==> src/rtl/seq_mult_if.sv <==
// Handshake and operand/result bundle for the sequential multiplier.
// The requester drives start and the operands; the multiplier answers with busy, done and product.
interface seq_mult_if #(
    parameter int WIDTH = 4
);
    logic                 start;
    logic                 signed_mode;
    logic [WIDTH-1:0]     x;
    logic [WIDTH-1:0]     y;
    logic                 busy;
    logic                 done;
    logic [2*WIDTH-1:0]   product;

    modport master (
        output start, signed_mode, x, y,
        input  busy, done, product
    );

    modport slave (
        input  start, signed_mode, x, y,
        output busy, done, product
    );
endinterface

==> src/rtl/seq_mult.sv <==
// Radix-2 shift-add multiplier, one iteration per clock, full 2*WIDTH-bit product.
// Signed operands are multiplied as magnitudes and the sign is reapplied to the final result.
module seq_mult #(
    parameter int WIDTH = 4
) (
    input  logic        clk_in,
    input  logic        rst_in,
    seq_mult_if.slave   bus
);
    localparam int CW = $clog2(WIDTH + 1);
    localparam logic [CW-1:0]      LAST_CNT = CW'(WIDTH - 1);
    localparam logic [CW-1:0]      ONE_C    = CW'(1);
    localparam logic [WIDTH-1:0]   ONE_W    = WIDTH'(1);
    localparam logic [2*WIDTH-1:0] ONE_P    = (2*WIDTH)'(1);

    typedef enum logic [1:0] {
        IDLE = 2'd0,
        RUN  = 2'd1,
        DONE = 2'd2
    } state_t;

    state_t               state_q, state_d;
    logic [WIDTH:0]       a_q, a_d;
    logic [WIDTH-1:0]     q_q, q_d;
    logic [WIDTH-1:0]     m_q, m_d;
    logic [CW-1:0]        cnt_q, cnt_d;
    logic                 neg_q, neg_d;
    logic [2*WIDTH-1:0]   product_q, product_d;

    logic [WIDTH-1:0]     x_mag, y_mag;
    logic [WIDTH:0]       sum_w;
    logic [WIDTH:0]       a_sh;
    logic [WIDTH-1:0]     q_sh;
    logic [2*WIDTH-1:0]   raw_w;

    always_ff @(posedge clk_in or negedge rst_in) begin
        if (!rst_in) begin
            state_q   <= IDLE;
            a_q       <= '0;
            q_q       <= '0;
            m_q       <= '0;
            cnt_q     <= '0;
            neg_q     <= 1'b0;
            product_q <= '0;
        end else begin
            state_q   <= state_d;
            a_q       <= a_d;
            q_q       <= q_d;
            m_q       <= m_d;
            cnt_q     <= cnt_d;
            neg_q     <= neg_d;
            product_q <= product_d;
        end
    end

    always_comb begin
        state_d   = state_q;
        a_d       = a_q;
        q_d       = q_q;
        m_d       = m_q;
        cnt_d     = cnt_q;
        neg_d     = neg_q;
        product_d = product_q;

        // The most-negative operand negates to itself, which read as unsigned is its magnitude.
        x_mag = (bus.signed_mode && bus.x[WIDTH-1]) ? (~bus.x + ONE_W) : bus.x;
        y_mag = (bus.signed_mode && bus.y[WIDTH-1]) ? (~bus.y + ONE_W) : bus.y;

        sum_w = q_q[0] ? (a_q + {1'b0, m_q}) : a_q;
        a_sh  = {1'b0, sum_w[WIDTH:1]};
        q_sh  = {sum_w[0], q_q[WIDTH-1:1]};
        // The last iteration's shifted value feeds the result directly so product lands on the RUN->DONE edge.
        raw_w = {a_sh[WIDTH-1:0], q_sh};

        bus.busy    = (state_q == RUN);
        bus.done    = (state_q == DONE);
        bus.product = product_q;

        case (state_q)
            IDLE: begin
                if (bus.start) begin
                    state_d = RUN;
                    m_d     = x_mag;
                    q_d     = y_mag;
                    a_d     = '0;
                    cnt_d   = '0;
                    neg_d   = bus.signed_mode & (bus.x[WIDTH-1] ^ bus.y[WIDTH-1]);
                end
            end
            RUN: begin
                a_d   = a_sh;
                q_d   = q_sh;
                cnt_d = cnt_q + ONE_C;
                if (cnt_q == LAST_CNT) begin
                    state_d   = DONE;
                    product_d = neg_q ? (~raw_w + ONE_P) : raw_w;
                end
            end
            DONE: begin
                state_d = IDLE;
            end
            default: begin
                state_d = IDLE;
            end
        endcase
    end
endmodule

==> src/flat_wrapper.sv <==
// flat-port wrapper written by rule: the top's interface ports become plain ports
module seq_mult_flat 
#(
    parameter int WIDTH = 4
)
  (clk_in, rst_in, bus_start, bus_signed_mode, bus_x, bus_y, bus_busy, bus_done, bus_product);
  seq_mult_if #(.WIDTH(WIDTH)) bus_i ();
  input  logic clk_in;
  input  logic rst_in;
  input wire logic [$bits(bus_i.start)-1:0] bus_start;
  input wire logic [$bits(bus_i.signed_mode)-1:0] bus_signed_mode;
  input wire logic [$bits(bus_i.x)-1:0] bus_x;
  input wire logic [$bits(bus_i.y)-1:0] bus_y;
  output wire logic [$bits(bus_i.busy)-1:0] bus_busy;
  output wire logic [$bits(bus_i.done)-1:0] bus_done;
  output wire logic [$bits(bus_i.product)-1:0] bus_product;
  assign bus_i.start = bus_start;
  assign bus_i.signed_mode = bus_signed_mode;
  assign bus_i.x = bus_x;
  assign bus_i.y = bus_y;
  assign bus_busy = bus_i.busy;
  assign bus_done = bus_i.done;
  assign bus_product = bus_i.product;
  seq_mult #(.WIDTH(WIDTH)) u_core (.clk_in(clk_in), .rst_in(rst_in), .bus(bus_i));
endmodule
==> config.mk <==
export PLATFORM = ihp-sg13g2
export DESIGN_NAME = seq_mult_flat
export DESIGN_NICKNAME = d
export VERILOG_FILES = /design/src/rtl/seq_mult_if.sv /design/src/rtl/seq_mult.sv /design/src/flat_wrapper.sv
export SDC_FILE = /design/constraint.sdc
export NUM_CORES = 1
export LEC_CHECK = 0
export BUFFER_PORTS_ARGS = -buffer_cell sg13g2_buf_4
export CORE_MARGIN = 30
export CORE_UTILIZATION = 50
export CTS_CLUSTER_DIAMETER = 40
export DETAILED_ROUTE_END_ITERATION = 6
export GPL_ROUTABILITY_DRIVEN = 0
export PLACE_DENSITY_LB_ADDON = 0.15
export SLEW_MARGIN = 10
export SYNTH_ARGS = -nofsm -noshare
export SYNTH_HDL_FRONTEND = slang
export SYNTH_SLANG_ARGS = --single-unit
==> constraint.sdc <==
create_clock -name clk_in -period 2.4 [get_ports clk_in]
set_clock_uncertainty 0.2 [all_clocks]
set_input_delay 0.24 -clock clk_in [delete_from_list [all_inputs] [get_ports clk_in]]
set_output_delay 0.24 -clock clk_in [all_outputs]
set_load 0.05 [all_outputs]
---- Yosys cells after proc, flatten, opt, wreduce, memory -nomap -nowiden ----
Cells that the tools add are included.
word-level totals
  register bits after elaboration ......... 27
  bits in latches ......................... 0
  RAM bits ................................ 0
  bits in read-only memories .............. 0
  input bits .............................. 12
  logic and storage cells ................. 43
  memories ................................ 0
operators by class
  add/subtract/negate cells ............... 5
  multipliers ............................. 0
  divide/modulo/power cells ............... 0
  order comparisons ....................... 0
  equal/unequal tests ..................... 5
  shifts and indexed selects .............. 0
  muxes and demuxes ....................... 13
  bitwise operators ....................... 5
  reduce and logical (&&, ||, !) cells .... 8
operator list
  operator                                                                count
  4-bit two-way mux                                                       3
  5-bit two-way mux                                                       2
  5-bit one-hot mux with 2 select lines                                   1
  4-bit by 1-bit adder with 4-bit output (second input constant)          2
  8-bit by 1-bit adder with 8-bit output (second input constant)          1
  8-bit two-way mux                                                       1
  4-bit NOT                                                               2
  8-bit NOT                                                               1
  4-bit one-hot mux with 2 select lines                                   1
  2-bit AND reduction                                                     4
  3-bit one-hot mux with 2 select lines                                   1
  5-bit by 4-bit adder with 5-bit output                                  1
  2-bit two-way mux                                                       2
  2-bit one-hot mux with 2 select lines                                   1
  3-bit by 1-bit adder with 3-bit output (second input constant)          1
  3-bit by 2-bit equality test with 1-bit output (second input constant)  1
  3-bit two-way mux                                                       1
  2-bit by 1-bit equality test with 1-bit output (second input constant)  1
  2-bit equality test (second input constant)                             1
  1-bit logical AND                                                       2
  2-bit zero test                                                         1
  2-bit by 1-bit != test with 1-bit output (second input constant)        1
  2-bit != test (second input constant)                                   1
  2-bit nonzero test                                                      1
  2 further kinds                                                         2

---- Logic depth before layout (Yosys ltp) ----
Gate-level depths: netlist of run 1.
  word-level depth ........................ 5
  gate-level depth with buffers ........... 8

---- Least setup slack after synthesis of run 1 ----
Ideal clock, no wire load.
  kind .................................... register to register
  start point ............................. reg u_core.state_q[1]
  end point ............................... reg u_core.product_q[7] (netlist: u_core.bus.product[7])
  setup time .............................. 0.121 ns
  arrival ................................. 1.000 ns
  required time ........................... 2.079 ns
  path slack .............................. 1.079 ns
  cell stages (with the launch flop) ...... 9
  path buffers ............................ 0
  period minus slack after synthesis ...... 1.321 ns
  cell sequence ........................... dfrbpq_1 inv_2 nand2_1 inv_2 nand2_1 inv_1 nand3_1 a21o_1 nand3_1
on the way
  cells in the longest elaborated chain, start to end .. 2
RTL lines
  item                                            RTL line            RTL
  start, declared                                 seq_mult.sv:22      state_t state_q, state_d;
  start signal, assigned                          seq_mult.sv:46      state_q <= state_d;
  2-bit by 1-bit equality test with 1-bit output  -
  net bus_busy                                    flat_wrapper.sv:14  output wire logic [$bits(bus_i.busy)-1:0] bus_busy;
  2-bit AND reduction (no source line)            -
  end signal, assigned                            seq_mult.sv:52      product_q <= product_d;
  end, declared                                   seq_mult.sv:28      logic [2*WIDTH-1:0] product_q, product_d;
The timed path passes the listed nets, and every way through them passes these cells.
A chain may end at the register's enable or synchronous reset.

---- Final worst setup path of run 1 ----
  start point ............................. reg u_core.state_q[1]
  end point ............................... reg u_core.product_q[3] (netlist: u_core.bus.product[3])
on the way
  cells in the longest elaborated chain, start to end .. 2
RTL lines
  item                                            RTL line        RTL
  2-bit by 1-bit equality test with 1-bit output  seq_mult.sv:79  case (state_q)
  2-bit AND reduction (no source line)            -
No other way between the ends.

==> results.ini, run 1 <==
[clocking]
cts_tree = built
cts_hold_buf = 0
clkTransAtPathRegs_ns = 0.05
htreeDepth = 2
clock_sinks = 26
clock_latency_ns = 0.19
cts-resized-gates = 0
cts_inserted_buffers = 5
cts_setup_buffers = 0
clockBufferDepth = 2
cts_root_buf = buf_4

[hold_path]
hold_class = input port to flip-flop

[placed_design]
dpl_cell_area_um2 = 3010
portBuffers = 21
place_hpwl_mm = 3.93

[drt]
ant_nets = 0
drc_errors = 0
dr.pass1.iters = 4
vias = 1262
post_drt_via_cell_ratio = 6.25
wl_metal3_mm = 2.15
drt-metal2-wl_mm = 2.56
drt-total-wl_mm = 4.78
dr_wl_metal4_um = 68
wl_per_cell_um = 23.7
drt_iter0_markers = 76

[setup_path]
path_class = flip-flop to flip-flop
slowest_stage = dfrbpq_1
worstPathMaxFanout = 7
required_ns = 2.28
cp-start-kind = flip-flop
cp-end-kind = flip-flop
arrival_ns = 1.45
crit_chain = inv_2, nand2_1, inv_2, nand2_1, inv_1, buf_1, mux2_1
slowest_delay_ns = 0.22

[layout]
diodes = 0
drive_gt1_share_pct = 15.3
nets = 214
design_area_um2 = 3090
final_cell_mix = 26 x buf_4, 26 x dfrbpq_1, 17 x nand2_1, 17 x o21ai_1, 16 x nor2_1
finish.utilization_pct = 59.0
area_growth_pct = 14.6
fillCellCount = 279

[power_and_ir_drop]
switchingPower_mw = 0.664
swShare_pct = 34.6
combPwrFrac_pct = 40.3
power_density_nw_per_um2 = 622
ir_worst_vdd_v = 0.00514
power_frac_seq_pct = 51.0
p_clk_share_pct = 8.7
p_leak_nw = 153
power.internal_mw = 1.26
total_power_mw = 1.92

[sta]
min_period_ns = 1.57
relSlewSlack_pct = 89.6
drv_fanout = 0
finalCritPeriodShare_pct = 65.4
maxSlewViolCount = 0
finalHoldViolations = 0
fmax_mhz = 637
fin_tns_setup_ns = 0
rsz0062_at_grt = false
worst_pin_slew_ns = 0.262
finalHoldWorstSlack_ns = 0.0237
setup_viol = 0

[die]
dieArea_um2 = 17800
die_w_um = 133
coreArea_um2 = 5240
start_util_pct = 51.5
row_count = 19
n_tap_cell = 0
io_pins = 22
die_h_um = 133

[global_routing]
grt.total_usage_pct = 3.88
grt_pass1_vias = 1262
grt_pass1_wl_mm = 7.88
globalRouteOverflowTotal = 0
grt_start_max_net_pins = 9
antenna_found_initial = 0

[yosys]
synth_cells = 170
yosysWarnings = 1
synth_area_um2 = 2700
synthDistinctLibCells = 27
syn_nets = 182
yosysTopAreaCellShare_pct = 47.2
synth_seq_area_share_pct = 47.2
syn_area_per_cell_um2 = 15.9
ys_seq_elements = 26
synth_top_area_cell = dfrbpq_1
yosys-top-cells-area = dfrbpq_1 47%, o21ai_1 5.7%, a21oi_1 4.7%

[outcome]
run_status = finished clean

[flow_run]
cap_violations = 0

-- per-layer routing --
metal | part of all wire, % | up-vias | GRT usage (%)
Metal1 | - | 672 | -
Metal4 | 1.4 | 0 | 0
Metal5 | 0 | - | 0
Metal3 | 45 | 24 | 6.31
Metal2 | 54 | 566 | 9.54
-- synthesized netlist by cell type (all sizes together) --
library cell,instances
xnor2,7
nand2b,3
nor4,1
and3,2
or2,3
nor3,1
a21o,4
mux2,5
buf,4
nor2b,3
and2,5
a22oi,7
xor2,8
o21ai,17
nand3,12
a21oi,15
nand2,17
nor2,16
inv,11
dfrbpq,26
a221oi,2
nand3b,1
-- registers in the layout, indices dropped and copies added, names as in the netlist --
signal,flops
u_core.cnt_q,3
u_core.state_q,2
u_core.q_q,4
u_core.m_q,4
u_core.a_q,4
u_core.bus.product,8
u_core.neg_q,1
-- path summary, 6_finish.rpt --
check,startpoint,to,slack (ns),cells past startpoint
setup / recovery,u_core.state_q[1],u_core.bus.product[3],0.83,7
hold reg to reg,u_core.bus.product[4],u_core.bus.product[4],0.11,2
setup reg to reg,u_core.state_q[1],u_core.bus.product[3],0.83,7
min in group asynchronous,rst_in,u_core.cnt_q[1],0.04,1
max in group asynchronous,rst_in,u_core.bus.product[7],1.43,3
hold / removal,bus_x[3],u_core.m_q[3],0.02,3
-- stage by stage --
step	setup slack, ns	instances
final	0.831	202
after global routing	0.716	202
after floorplan	1.08	170
after detailed placement	0.878	195
after global placement	0.926	195
after CTS	0.841	202
-- cells by family after synthesis --
group	share of synthesized area, %
AND/OR/NAND/NOR	20.2
multiplexers	3.43
XOR/XNOR	8.08
AO/OA/AOI/OAI	16.7
buffers and inverters	4.31
flip-flops	47.2
-- cell type report --
| cell class | count | area [um2] | share of cell area (%) |
|---|---|---|---|
| clock buffers | 5 | 72.6 | 2.35 |
| clock inverters | 2 | 10.9 | 0.352 |
| inverters | 11 | 63.5 | 2.06 |
| multi-input cells | 129 | 1310 | 42.3 |
| flip-flops and latches | 26 | 1270 | 41.2 |
| repair buffers | 29 | 363 | 11.7 |
-- worst max-delay path: cells and delay by family (launching register included) --
| family | cells | cell delay [ns] |
|---|---|---|
| buffers and inverters | 4 | 0.52 |
| flip-flops | 1 | 0.22 |
| multiplexers | 1 | 0.18 |
| AND/OR/NAND/NOR | 2 | 0.34 |
-- power groups by stage --
stage	Combinational, mW	Sequential, mW	Clock (mW)
final	0.775	0.980	0.167
after detailed placement	0.778	0.988	0
after global routing	0.851	1.00	0.185
after global placement	0.767	0.984	0
after CTS	0.782	0.982	0.169
after floorplan	0.487	1.05	0
Note: power is estimated with default switching activity, not from simulation.
==> run 2, diff against run 1 <==
==> constraint.sdc (replaced) <==
create_clock -name clk_in -period 1.52 [get_ports clk_in]
set_clock_uncertainty 0.2 [all_clocks]
set_input_delay 0.152 -clock clk_in [delete_from_list [all_inputs] [get_ports clk_in]]
set_output_delay 0.152 -clock clk_in [all_outputs]
set_load 0.05 [all_outputs]
==> results.ini, run 2 (synthesis results as in run 1) <==
[global_routing]
grt_pass1_vias = 1324  ; was 1262
globalRouteOverflowTotal = 0  ; unchanged
grt_pass1_wl_mm = 8.11  ; was 7.88 mm
grt.total_usage_pct = 4.04  ; was 3.88%
antenna_found_initial = 0  ; unchanged
grt_start_max_net_pins = 9  ; unchanged

[die]
n_tap_cell = 0  ; unchanged
dieArea_um2 = 17800  ; unchanged
io_pins = 22  ; unchanged
row_count = 19  ; unchanged
die_w_um = 133  ; unchanged
die_h_um = 133  ; unchanged
coreArea_um2 = 5240  ; unchanged
start_util_pct = 51.5  ; unchanged

[setup_path]
cp-start-kind = flip-flop  ; unchanged
path_class = flip-flop to flip-flop  ; unchanged
cp-end-kind = flip-flop  ; unchanged
reg2reg_depth = 7  ; unchanged
required_ns = 1.39  ; was 2.28 ns
worstPathMaxFanout = 7  ; unchanged
r2r_slack_ns = 0.08  ; was 0.83 ns
r2r-start = u_core.a_q[0]  ; was u_core.state_q[1]
reg2reg_to = u_core.bus.product[6]  ; was u_core.bus.product[3]
arrival_ns = 1.31  ; was 1.45 ns

[clocking]
cts_inserted_buffers = 5  ; unchanged
clock_latency_ns = 0.19  ; about the same
cts_tree = built  ; unchanged
clock_sinks = 26  ; unchanged
htreeDepth = 2  ; unchanged
cts_root_buf = buf_4  ; unchanged
clockBufferDepth = 2  ; unchanged
clkTransAtPathRegs_ns = 0.05  ; about the same

[drt]
drc_errors = 0  ; unchanged
drt_iter0_markers = 67  ; was 76
vias = 1332  ; was 1262
wl_per_cell_um = 23.6  ; was 23.7 um
drt-total-wl_mm = 5.11  ; was 4.78 mm
dr.pass1.iters = 4  ; unchanged
post_drt_via_cell_ratio = 6.17  ; was 6.25
ant_nets = 0  ; unchanged

[layout]
final_cell_mix = 26 x buf_4, 25 x dfrbpq_1, 17 x nand2_1, 17 x o21ai_1, 16 x nor2_1  ; was 26 x buf_4, 26 x dfrbpq_1, 17 x nand2_1, 17 x o21ai_1, 16 x nor2_1
diodes = 0  ; unchanged
largest_register_ff_count = 8  ; unchanged
nets = 228  ; was 214
area_growth_pct = 21.1  ; was 14.6%
drive_gt1_share_pct = 14.8  ; was 15.3%
fin_cells = 216  ; was 202
final_common_cell = buf_4

[sta]
finalHoldViolations = 0  ; unchanged
setup_viol = 0  ; unchanged
fin_tns_setup_ns = 0  ; unchanged
finalCritPeriodShare_pct = 94.6  ; was 65.4%
min_period_ns = 1.44  ; was 1.57 ns
rsz0062_at_grt = false  ; unchanged
fmax_mhz = 695  ; was 637 MHz
maxSlewViolCount = 0  ; unchanged
worst_pin_slew_ns = 0.281  ; was 0.262 ns
drv_fanout = 0  ; unchanged
relSlewSlack_pct = 88.8  ; was 89.6%

[hold_path]
min_from = bus_y[1]  ; was bus_x[3]
hold-path-endpoint = u_core.q_q[1]  ; was u_core.m_q[3]
hold_class = input port to flip-flop  ; unchanged
min_path_cells = 4  ; was 3

[placed_design]
place_hpwl_mm = 4.02  ; was 3.93 mm
dpl.cell_count = 199  ; was 195
portBuffers = 21  ; unchanged

[power_and_ir_drop]
power_density_nw_per_um2 = 950  ; was 622 nW/um2
ir_worst_vdd_v = 0.00950  ; was 0.00514 V
p_leak_nw = 147  ; was 153 nW

[flow_run]
cap_violations = 0  ; unchanged

[outcome]
run_status = finished clean  ; unchanged

## run 2: critical path, stage by stage (launching register included)
cell and delay, ns:
dfrbpq_1 0.23, a21o_1 0.15, a21oi_1 0.14, xnor2_1 0.12, a22oi_1 0.13, o21ai_1 0.15, xor2_1 0.13, a21oi_1 0.07
## run 2: worst max-delay path by stage
stage                                 start               endpoint  slack, ns
final                         u_core.a_q[0]  u_core.bus.product[6]       0.08
after global routing          u_core.m_q[1]  u_core.bus.product[7]      0.002
after CTS                     u_core.m_q[0]  u_core.bus.product[6]       0.06
after detailed placement      u_core.m_q[0]  u_core.bus.product[6]       0.08
after global placement        u_core.m_q[0]  u_core.bus.product[6]       0.14
after floorplan           u_core.state_q[1]  u_core.bus.product[7]       0.20
## run 2: repair_timing
action,4_1_cts,5_1_grt
hold endpoints to repair,11,0
hold buffers,8,0
setup buffers,0,2
gates resized for setup,0,1
setup endpoints to repair,0,2
## run 2: through the flow
step | util [%] | cell area, um2 | power, mW | setup WS, ns | hold WS [ns]
after CTS | 62.0 | 3250 | 3.10 | 0.0630 | 0.0372
after global routing | 62.3 | 3270 | 3.28 | 0.00247 | 0.0655
after global placement | 57.9 | 3040 | 2.79 | 0.145 | 0.0978
after detailed placement | 57.9 | 3040 | 2.81 | 0.0777 | 0.100
final | 62.3 | 3270 | 3.10 | 0.0814 | 0.0506
after floorplan | - | 2700 | 2.42 | 0.199 | 0.0490
## run 2: per-layer routing
layer / wire [um] / track usage, % / share of wire [%] / up-vias
Metal1: - / - / - / 696
Metal2: 2770 / 10.2 / 54 / 604
Metal3: 2180 / 6.27 / 43 / 32
Metal4: 148 / 0.0778 / 2.9 / 0
Metal5: 0 / 0 / 0 / -
## run 2: where the power goes
group / switching (mW) / internal [mW]
combinational: 0.731 / 0.547
sequential: 0.197 / 1.35
clock: 0.148 / 0.126
## run 2: cell type report
class / count / area (um2)
Clock buffer: 5 / 72.6
Clock inverter: 2 / 10.9
Fill cell: 258 / 1970
Inverter: 11 / 63.5
Multi-Input combinational cell: 129 / 1310
Sequential cell: 26 / 1280
Timing Repair Buffer: 43 / 537
==> run 3, diff against run 2 <==
--- a/config.mk
+++ b/config.mk
@@ -8,6 +8,7 @@
 export BUFFER_PORTS_ARGS = -buffer_cell sg13g2_buf_4
 export CORE_MARGIN = 30
 export CORE_UTILIZATION = 50
+export CTS_BUF_LIST = sg13g2_buf_8
 export CTS_CLUSTER_DIAMETER = 40
 export DETAILED_ROUTE_END_ITERATION = 6
 export GPL_ROUTABILITY_DRIVEN = 0
==> results.ini, run 3 (synthesis results as in run 1) <==
[outcome]
run_status = finished clean  ; unchanged

[setup_path]
required_ns = 1.34  ; was 1.39 ns
arrival_ns = 1.26  ; was 1.31 ns
cp-start-kind = flip-flop  ; unchanged
path_class = flip-flop to flip-flop  ; unchanged
r2r_slack_ns = 0.08  ; about the same
worstPathMaxFanout = 7  ; unchanged
cp-end-kind = flip-flop  ; unchanged

[drt]
drt-total-wl_mm = 4.95  ; was 5.11 mm
ant_nets = 0  ; unchanged
drt_iter0_markers = 61  ; was 67
vias = 1288  ; was 1332
wl_per_cell_um = 23.6  ; about the same
post_drt_via_cell_ratio = 6.13  ; was 6.17
dr.pass1.iters = 4  ; unchanged
drc_errors = 0  ; unchanged

[die]
start_util_pct = 51.5  ; unchanged
die_h_um = 133  ; unchanged
coreArea_um2 = 5240  ; unchanged
dieArea_um2 = 17800  ; unchanged
n_tap_cell = 0  ; unchanged
die_w_um = 133  ; unchanged
row_count = 19  ; unchanged
io_pins = 22  ; unchanged

[global_routing]
antenna_found_initial = 0  ; unchanged
grt_pass1_wl_mm = 7.86  ; was 8.11 mm
grt.total_usage_pct = 3.91  ; was 4.04%
globalRouteOverflowTotal = 0  ; unchanged
grt_start_max_net_pins = 9  ; unchanged
grt_pass1_vias = 1286  ; was 1324

[placed_design]
portBuffers = 21  ; unchanged
place_hpwl_mm = 4.02  ; unchanged
dpl.cell_count = 199  ; unchanged

[layout]
nets = 222  ; was 228
area_growth_pct = 19.1  ; was 21.1%
final_cell_mix = 26 x dfrbpq_1, 21 x buf_4, 17 x nand2_1, 17 x o21ai_1, 16 x nor2_1  ; was 26 x buf_4, 25 x dfrbpq_1, 17 x nand2_1, 17 x o21ai_1, 16 x nor2_1
diodes = 0  ; unchanged
largest_register_ff_count = 8  ; unchanged
fin_cells = 210  ; was 216
drive_gt1_share_pct = 14.8  ; about the same
final_common_cell = dfrbpq_1  ; was buf_4

[power_and_ir_drop]
p_clk_share_pct = 12.8  ; was 8.8%
swShare_pct = 33.7  ; was 34.7%
power_density_nw_per_um2 = 1000  ; was 950 nW/um2
power_frac_seq_pct = 48.1  ; was 50.0%
switchingPower_mw = 1.09  ; was 1.08 mW
combPwrFrac_pct = 39.1  ; was 41.2%
p_leak_nw = 149  ; was 147 nW
power.internal_mw = 2.14  ; was 2.03 mW
ir_worst_vdd_v = 0.00767  ; was 0.00950 V

[sta]
worst_pin_slew_ns = 0.299  ; was 0.281 ns
min_period_ns = 1.44  ; about the same
fmax_mhz = 696  ; was 695 MHz
setup_viol = 0  ; unchanged
rsz0062_at_grt = false  ; unchanged
finalHoldViolations = 0  ; unchanged
drv_fanout = 0  ; unchanged
finalCritPeriodShare_pct = 94.5  ; was 94.6%
fin_tns_setup_ns = 0  ; unchanged
relSlewSlack_pct = 88.1  ; was 88.8%
maxSlewViolCount = 0  ; unchanged

[clocking]
cts_tree = built  ; unchanged
cts_root_buf = buf_8  ; was buf_4
htreeDepth = 2  ; unchanged
cts_inserted_buffers = 5  ; unchanged
clock_latency_ns = 0.14  ; was 0.19 ns
cts-resized-gates = 0  ; unchanged
clock_sinks = 26  ; unchanged
clockBufferDepth = 2  ; unchanged
clkTransAtPathRegs_ns = 0.03  ; was 0.05 ns

[hold_path]
hold_class = input port to asynchronous set/reset pin  ; was input port to flip-flop

[flow_run]
cap_violations = 0  ; unchanged

[run 3: critical path: stages, from the launching register on]
cell and delay [ns]:
dfrbpq_1 0.22, a21o_1 0.16, a21oi_1 0.14, xnor2_1 0.12
a22oi_1 0.13, o21ai_1 0.15, xor2_1 0.13, a21oi_1 0.07
[run 3: through the flow]
stage	util [%]	total power, mW	area, um2	hold WS [ns]	setup slack (ns)
global route	61.3	3.41	3210	0.0207	0.00345
CTS	61.0	3.23	3200	0.0207	0.0679
global placement	57.9	2.79	3040	0.0978	0.145
floorplan	-	2.42	2700	0.0490	0.199
detailed placement	57.9	2.81	3040	0.100	0.0777
finish	61.3	3.23	3210	0.0273	0.0835
[run 3: layer usage]
layer	wire length (um)	up-vias	global-route usage (%)
Metal1	-	683	-
Metal4	110	0	0.0778
Metal2	2680	583	9.80
Metal5	0	-	0
Metal3	2160	22	6.17
[run 3: area by class of cell]
class                   count  area (um2)
repair buffers             37         439
inverters                  11        63.5
multi-input cells         129        1310
clock buffers               5         118
fillers                   263        2030
clock inverters             2        10.9
flip-flops and latches     26        1270
[run 3: repair_timing]
action                     4_1_cts  5_1_grt
hold endpoints to repair         2        0
hold buffers                     2        0
setup buffers                    0        2
setup endpoints to repair        0        2
[run 3: power by group through the flow]
stage | Combinational, mW | Clock (mW) | Sequential (mW)
final | 1.26 | 0.413 | 1.55
after global routing | 1.39 | 0.436 | 1.58
after CTS | 1.26 | 0.419 | 1.55
after detailed placement | 1.25 | 0 | 1.56
after global placement | 1.24 | 0 | 1.55
after floorplan | 0.769 | 0 | 1.65
[run 3: path summary, 6_finish.rpt]
| path | end | startpoint | cells past startpoint |
|---|---|---|---|
| max in group asynchronous | u_core.bus.product[4] | rst_in | 2 |
| min | u_core.state_q[0] | rst_in | 1 |
| min in group clk_in | u_core.m_q[0] | bus_x[0] | 2 |
| max reg2reg | u_core.bus.product[6] | u_core.m_q[0] | 7 |
| max | u_core.bus.product[6] | u_core.m_q[0] | 7 |
| min reg2reg | u_core.bus.product[4] | u_core.bus.product[4] | 2 |
